$ cat src/rtl/des_round_sequencer.sv
// Iterative DES round controller: owns L/R and C/D, reuses one external round unit for 16 cycles.
// Accept to out_valid is 16 edges. The result is held in DONE until out_ready. in_ready is low while busy.
module des_round_sequencer (
  input  logic        clk,
  input  logic        rst,
  input  logic        in_valid,
  output logic        in_ready,
  input  logic        mode,
  input  logic [63:0] block_in,
  input  logic [55:0] key_in,
  output logic [31:0] r_out,
  output logic [55:0] cd_out,
  output logic [3:0]  round_idx,
  input  logic [31:0] f_in,
  output logic        out_valid,
  input  logic        out_ready,
  output logic [63:0] block_out,
  output logic        busy
);

  typedef enum logic [1:0] {
    S_IDLE  = 2'd0,
    S_ROUND = 2'd1,
    S_DONE  = 2'd2
  } state_e;

  state_e      state_q, state_d;
  logic [31:0] l_q, l_d;
  logic [31:0] r_q, r_d;
  logic [27:0] c_q, c_d;
  logic [27:0] d_q, d_d;
  logic [3:0]  round_q, round_d;
  logic        mode_q, mode_d;

  logic        accept;
  logic        last_round;
  logic [3:0]  next_idx;
  logic [1:0]  esh;
  logic [1:0]  dsh;

  function automatic logic [27:0] rotl28(input logic [27:0] x, input logic [1:0] n);
    logic [27:0] y;
    case (n)
      2'd1:    y = {x[26:0], x[27]};
      2'd2:    y = {x[25:0], x[27:26]};
      default: y = x;
    endcase
    return y;
  endfunction

  function automatic logic [27:0] rotr28(input logic [27:0] x, input logic [1:0] n);
    logic [27:0] y;
    case (n)
      2'd1:    y = {x[0], x[27:1]};
      2'd2:    y = {x[1:0], x[27:2]};
      default: y = x;
    endcase
    return y;
  endfunction

  assign accept     = (state_q == S_IDLE) && in_valid;
  assign last_round = (state_q == S_ROUND) && (round_q == 4'd15);
  assign next_idx   = round_q + 4'd1;

  // Shift amounts for the key of the round about to start (index round+1).
  always_comb begin
    esh = 2'd2;
    dsh = 2'd2;
    case (next_idx)
      4'd0:    begin esh = 2'd1; dsh = 2'd0; end
      4'd1:    begin esh = 2'd1; dsh = 2'd1; end
      4'd8:    begin esh = 2'd1; dsh = 2'd1; end
      4'd15:   begin esh = 2'd1; dsh = 2'd1; end
      default: begin esh = 2'd2; dsh = 2'd2; end
    endcase
  end

  always_ff @(posedge clk) begin
    if (rst) begin
      state_q <= S_IDLE;
    end else begin
      state_q <= state_d;
    end
  end

  always_comb begin
    state_d = state_q;
    case (state_q)
      S_IDLE:  if (in_valid) state_d = S_ROUND;
      S_ROUND: if (round_q == 4'd15) state_d = S_DONE;
      S_DONE:  if (out_ready) state_d = S_IDLE;
      default: state_d = S_IDLE;
    endcase
  end

  always_comb begin
    in_ready  = (state_q == S_IDLE);
    out_valid = (state_q == S_DONE);
    busy      = (state_q == S_ROUND) || (state_q == S_DONE);
  end

  always_comb begin
    l_d     = l_q;
    r_d     = r_q;
    c_d     = c_q;
    d_d     = d_q;
    round_d = round_q;
    mode_d  = mode_q;
    if (accept) begin
      l_d     = block_in[63:32];
      r_d     = block_in[31:0];
      round_d = 4'd0;
      mode_d  = mode;
      // Encrypt pre-rotates so round 0 already sees K1; decrypt starts from K16 = unrotated.
      if (mode) begin
        c_d = key_in[55:28];
        d_d = key_in[27:0];
      end else begin
        c_d = rotl28(key_in[55:28], 2'd1);
        d_d = rotl28(key_in[27:0], 2'd1);
      end
    end else if (state_q == S_ROUND) begin
      l_d     = r_q;
      r_d     = l_q ^ f_in;
      round_d = next_idx;
      if (!last_round) begin
        if (mode_q) begin
          c_d = rotr28(c_q, dsh);
          d_d = rotr28(d_q, dsh);
        end else begin
          c_d = rotl28(c_q, esh);
          d_d = rotl28(d_q, esh);
        end
      end
    end
  end

  always_ff @(posedge clk) begin
    if (rst) begin
      l_q     <= '0;
      r_q     <= '0;
      c_q     <= '0;
      d_q     <= '0;
      round_q <= '0;
      mode_q  <= 1'b0;
    end else begin
      l_q     <= l_d;
      r_q     <= r_d;
      c_q     <= c_d;
      d_q     <= d_d;
      round_q <= round_d;
      mode_q  <= mode_d;
    end
  end

  assign r_out     = r_q;
  assign cd_out    = {c_q, d_q};
  assign round_idx = round_q;
  assign block_out = {r_q, l_q};

  a_hold_result: assert property (@(posedge clk) disable iff (rst)
    (out_valid && !out_ready) |=> (out_valid && $stable(block_out)));

endmodule

$ cat config.mk
export PLATFORM = ihp-sg13g2
export DESIGN_NAME = des_round_sequencer
export DESIGN_NICKNAME = d
export VERILOG_FILES = /design/src/rtl/des_round_sequencer.sv
export SDC_FILE = /design/constraint.sdc
export NUM_CORES = 1
export LEC_CHECK = 0
export ABC_AREA = 1
export BUFFER_PORTS_ARGS = -buffer_cell sg13g2_buf_4
export CAP_MARGIN = 20
export CORE_MARGIN = 18
export CORE_UTILIZATION = 48
export CTS_BUF_LIST = sg13g2_buf_4 sg13g2_buf_8
export DETAILED_ROUTE_END_ITERATION = 8
export HOLD_SLACK_MARGIN = 0.03
export PLACE_DENSITY = 0.77
export SETUP_SLACK_MARGIN = 0.02
export SYNTH_ARGS = -nofsm -noshare
export SYNTH_HDL_FRONTEND = slang
export SYNTH_SLANG_ARGS = --single-unit
export TNS_END_PERCENT = 5
$ cat constraint.sdc
create_clock -name clk -period 1 [get_ports clk]
set_input_delay 0.1 -clock clk [delete_from_list [all_inputs] [get_ports clk]]
set_output_delay 0.1 -clock clk [all_outputs]
set_load 0.05 [all_outputs]
==> results.cfg, run 1 <==
[run_status]
status = finished, violations left
failed_checks = fanout limit, setup timing

[critical_path]
rrSetupSlack_ns = -0.13
rr_worst_depth = 9
cp-end-kind = register
worst-setup-path-type = reg -> reg
critPathMaxFanout = 5
crit_arrival_ns = 1.31
startpoint_type = register
cp_slowest_stage_delay_ns = 0.20
cp.required_ns = 1.17
path_cells = nand2b_1, nand2_2, nand2_2, buf_2, buf_1, nand2_1, nand3_1, nand3_1, a21oi_1
cp_slowest_cell = dfrbpq_2

[sta]
drv_fanout = 1
rsz0062_at_grt = yes
fmax_mhz = 881
setup_slack_ns = -0.135
finalSetupViolCount = 116
setup_tns_ns = -7.21
report.final.hold_viol_count = 0
fin_skew_ns = 0.00766
slew_viol_final = 0
period_share_pct = 113
fin_crit_ns = 1.13
slew_headroom_pct = 91.4
tightest_slew_ns = 0.215

[global_routing]
grt_usage_pct = 13.1
grt_pass1_vias = 9736
grt_max_degree = 17
grt_first_pass_wirelength_mm = 69.2
grt_overflow = 0
antenna_found_initial = 0

[power_and_ir_drop]
clkPwrFrac_pct = 29.9
power.total_uw = 17900
power_leakage_uw = 0.669
p_sw_uw = 4660
swShare_pct = 26.1
p_comb_share_pct = 26.1
p_per_area_nw_per_um2 = 737
p_int_uw = 13200
seq_power_share_pct = 44.0
ir_drop_mv = 11.9

[routing]
wl_metal4_mm = 2.11
viasPerCell = 5.90
vias = 9682
drt_iter0_drc = 574
top_layer = Metal5
routed_wirelength_mm = 46.4
metal2_length_mm = 23.5
drc = 0
wire_per_inst_um = 28.3
metal3_length_mm = 20.7
final_antenna_net_count = 0
drtPass1Iterations = 5

[placement]
dp.cells = 1546
place.gp.congestion = 0.621
dp_hpwl_mm = 36.3
numPortBuffers = 315
place_ws_ns = -0.129

[floorplan]
die_w_um = 214
dieArea_sq_um = 45800
rows = 46
taps = 0
die_h_um = 214
initial_core_util_pct = 49.2
ios = 316
core_region_area_sq_um = 30900

[layout]
syn2layout_area_growth_pct = 59.6
drive_above_1_share_pct = 33.6
stdcell_count = 1641
n_antenna_cell = 0
final_util_pct = 78.6
fin_nets = 1796

[logic_synthesis]
yosys.area.top_type_share_pct = 40.9
ys_top_cells_by_area = dfrbpq_1 (41%), nand3_1 (13%), a21oi_1 (7.6%)
ys_seq_elements = 127
syn-cell-area_sq_um = 15200
avgSynthCellArea_sq_um = 14.6
synth_common_cells = nand3_1 (224), a21oi_1 (128), dfrbpq_1 (127)
synth_area_leader_cell = dfrbpq_1
synth_seq_area_share_pct = 40.9
yosysWarnings = 1
postSynthCellCount = 1041
yosysMostFrequentCell = nand3_1
ys_types = 25
synthFlopType = dfrbpq_1

[clock_tree]
cts_tree = done
clk_pin_slew_ns = 0.03
clk_latency_ns = 0.31
cts.path.max_buffers = 3
numCtsBuffers = 49
clock-root-buffer = buf_8
htreeDepth = 5
clkSinkCount = 127

[hold_path]
hp-class = in -> reg
holdPathStages = 4

[run]
maxCapViolCount = 0
[power by group through the flow]
stage,Combinational [uW],Clock [uW],Sequential (uW)
global route,4940,5600,7920
global placement,4260,0,7890
floorplan,1880,0,8490
finish,4670,5350,7870
detailed placement,4330,0,7900
CTS,4530,5350,7850
[cell families after synthesis]
kind of cell,after synthesis,share of synthesized area [%]
other cells,1,0.0477
flops,127,40.9
buf+inv,140,9.45
simple gates,444,24.6
xor+xnor,32,3.05
mux,43,5.13
compound gates,254,16.8
[registers in the layout (all words and copies together) (netlist names)]
signal and cells:
c_q 28, d_q 28, l_q 32, mode_q 1, r_out 32, round_idx 4, state_q 2
[area by class of cell]
class | count | area (sq um)
timing repair buffer | 547 | 8150
tie | 127 | 922
fill | 1244 | 6610
multi-input combinational | 773 | 7670
sequential | 127 | 6230
clock inverter | 4 | 21.8
clock buffer | 49 | 1160
inverter | 14 | 114
[worst max-delay path: cells and delay by family, from the launching register on]
kind                   cells  cell delay [ns]
AO/OA/AOI/OAI              1             0.10
buffers and inverters      2             0.21
AND/OR/NAND/NOR            6             0.49
flip-flops                 1             0.20
[cell usage in the layout (no fill, tap or decap), drive strengths merged]
master,synthesis,routed
inv,14,18
nand3,224,224
nand2b,3,3
xnor2,32,32
a22oi,44,44
mux2,43,43
dfrbpq,127,127
and2,2,2
dlygate4sd3,0,36
nand2,91,91
nor3,6,6
nor2,85,85
a221oi,32,32
nor2b,33,33
a21oi,128,128
tiehi,1,127
o21ai,50,50
buf,126,560
[worst paths after layout]
check               start         to
max          round_idx[2]    d_q[27]
min          block_in[55]    l_q[23]
max reg2reg  round_idx[2]    d_q[27]
min reg2reg     r_out[28]  r_out[28]
[routing by layer]
metal	vias to the layer above	global-route usage, %
Metal1	4852	-
Metal2	4470	32.8
Metal3	354	20.7
Metal4	6	0.261
Metal5	-	0
[what timing repair did]
action / CTS / global route
endpoints found under the setup margin: 122 / 128
resized for setup: 39 / 55
hold buffers: 36 / 0
setup buffers: 2 / 4
pin swaps: 13 / 33
hold endpoints to repair: 37 / 0
[per-stage QoR]
stage          area (sq um)  hold slack (ns)
6_report              24300           0.0520
5_1_grt               24300           0.0322
4_1_cts               23900           0.0316
3_5_place_dp          21900            0.276
3_3_place_gp          21900            0.277
2_1_floorplan         16300            0.236
Note: power is estimated with default switching activity, not from simulation.
==> run 2, diff against run 1 <==
--- a/config.mk
+++ b/config.mk
@@ -5,15 +5,14 @@
 export SDC_FILE = /design/constraint.sdc
 export NUM_CORES = 1
 export LEC_CHECK = 0
-export ABC_AREA = 1
 export BUFFER_PORTS_ARGS = -buffer_cell sg13g2_buf_4
 export CAP_MARGIN = 20
-export CORE_MARGIN = 18
-export CORE_UTILIZATION = 48
+export CORE_MARGIN = 20
+export CORE_UTILIZATION = 49
 export CTS_BUF_LIST = sg13g2_buf_4 sg13g2_buf_8
 export DETAILED_ROUTE_END_ITERATION = 8
 export HOLD_SLACK_MARGIN = 0.03
-export PLACE_DENSITY = 0.77
+export PLACE_DENSITY = 0.78
 export SETUP_SLACK_MARGIN = 0.02
 export SYNTH_ARGS = -nofsm -noshare
 export SYNTH_HDL_FRONTEND = slang
==> run 2 against run 1 <==
The run still ends with fanout limit, setup timing unresolved. Fmax decreased by 8.9%. Design area increased by 7.2%. Final cell count decreased by 1.6%. Die area increased by 5.2%. Largest power group unchanged.
==> results.cfg, run 2 <==
[routing]
final_antenna_net_count = 0
drtPass1Iterations = 5
wire_per_inst_um = 33.0
drc = 0
routed_wirelength_mm = 53.3
drt_iter0_drc = 817
viasPerCell = 6.28
vias = 10100

[layout]
drive_above_1_share_pct = 32.4
final_common_cell = buf_4
mostFrequentLayoutCells = buf_4 (331), o21ai_1 (163), mux2_1 (158)
fin_nets = 1771
syn2layout_area_growth_pct = 64.8
n_antenna_cell = 0
final_util_pct = 83.6

[logic_synthesis]
synth-compound-area-share_pct = 22.3
yosysWarnings = 1
yosys.area_share.simple_pct = 7.73
muxShareOfSynthArea_pct = 18.2
syn-cell-area_sq_um = 15800
yosys.area_share.xor_xnor_pct = 3.31
ys_types = 32
ys_top_cells_by_area = dfrbpq_1 (39%), mux2_1 (18%), o21ai_1 (9.4%)
postSynthCellCount = 965
synth_area_leader_cell = dfrbpq_1
synth_seq_area_share_pct = 39.4
synth_common_cells = o21ai_1 (163), mux2_1 (158), dfrbpq_1 (127)
yosys.area.top_type_share_pct = 39.4
yosysMostFrequentCell = o21ai_1
synth_comb_area_leader = compound AO/OA/AOI/OAI gates
ys_seq_elements = 127
synthFlopType = dfrbpq_1
avgSynthCellArea_sq_um = 16.4

[floorplan]
initial_core_util_pct = 50.7
die_h_um = 219
taps = 0
dieArea_sq_um = 48200
ios = 316
die_w_um = 219
rows = 46
core_region_area_sq_um = 31100

[clock_tree]
numCtsBuffers = 49
clkSinkCount = 127
cts.path.max_buffers = 3
clk_latency_ns = 0.30
clock-root-buffer = buf_8
htreeDepth = 5
clk_pin_slew_ns = 0.02
cts_tree = done

[sta]
fmax_mhz = 803
hold_ws_ns = 0.0529
slew_viol_final = 0
tightest_slew_ns = 0.215
finalSetupViolCount = 89
setup_tns_ns = -11.77
rsz0062_at_grt = yes
drv_fanout = 1
slew_headroom_pct = 91.4
fin_skew_ns = 0.00888
setup_slack_ns = -0.246
report.final.hold_viol_count = 0
fin_crit_ns = 1.25
period_share_pct = 125

[critical_path]
crit_top_cell = buf_8
cp-end-kind = register
cp_slowest_cell = dfrbpq_2
crit_arrival_ns = 1.41
path_cells = nor2b_2, buf_2, nand3_1, nor2_2, buf_8, buf_8, a22oi_1, o21ai_1
worst-setup-path-type = reg -> reg
cp_slowest_stage_delay_ns = 0.19
startpoint_type = register
critPathMaxFanout = 6
cp_top_family = simple AND/OR/NAND/NOR gates
cp.required_ns = 1.16
path_buf_inv = 3

[placement]
place_ws_ns = -0.635
numPortBuffers = 315
place.gp.congestion = 0.650
dp_hpwl_mm = 35.6

[power_and_ir_drop]
power.total_uw = 20100
power_leakage_uw = 0.652
p_per_area_nw_per_um2 = 774
ir_drop_mv = 14.6

[global_routing]
grt_pass1_vias = 10200
grt_overflow = 0
antenna_found_initial = 0
grt_max_degree = 17
grt_usage_pct = 14.3
grt_first_pass_wirelength_mm = 78.9

[run_status]
failed_checks = fanout limit, setup timing
status = finished, violations left

[run]
maxCapViolCount = 0

[hold_path]
hp-class = in -> reg
[run 2: per-stage QoR]
step	instance area, sq um	cells
after floorplan	16900	1091
after detailed placement	22400	1460
after global placement	22400	1458
after global routing	26000	1615
after CTS	25700	1614
final	26000	1615
[run 2: power by group]
part	internal, uW	switching (uW)
clock	3590	1810
combinational	3140	3300
sequential	7690	602
[run 2: logic make-up after synthesis]
kind of cell,after synthesis
AOI/OAI and AO/OA,347
buffers and inverters,163
muxes,158
and+or+nand+nor,133
DFF,127
xor gates and xnor gates,36
other,1
[run 2: final cells by class]
type,instances,area (sq um)
multi-input cells,674,8180
repair buffers,601,9330
clock buffers,49,1160
tie cells,127,922
inverters,34,192
flip-flops and latches,127,6230
clock inverters,3,16.3
fillers,1001,5110
[run 2: timing repair]
item,4_1_cts,5_1_grt
hold buffers,92,0
gates resized for setup,64,40
setup endpoints to repair,125,126
setup buffers,12,1
hold endpoints to repair,62,0
pin swaps,34,44
[run 2: path summary, 6_finish.rpt]
path | start | endpoint | slack [ns] | cells after the start
max | state_q[0] | d_q[1] | -0.25 | 8
min | out_ready | state_q[0] | 0.05 | 3
max reg2reg | state_q[0] | d_q[1] | -0.25 | 8
min reg2reg | r_out[4] | r_out[4] | 0.36 | 2
[run 2: worst min-delay path, delay by kind of cell]
kind	cells	cell delay [ns]
buffers and inverters	1	0.06
AND/OR/NAND/NOR	2	0.11
[run 2: per-layer routing]
metal | share of wire, % | wire (um) | GRT usage, %
Metal5 | 0.043 | 23 | 0
Metal4 | 7.6 | 4040 | 1.60
Metal3 | 43 | 23000 | 21.7
Metal2 | 49 | 26100 | 35.8
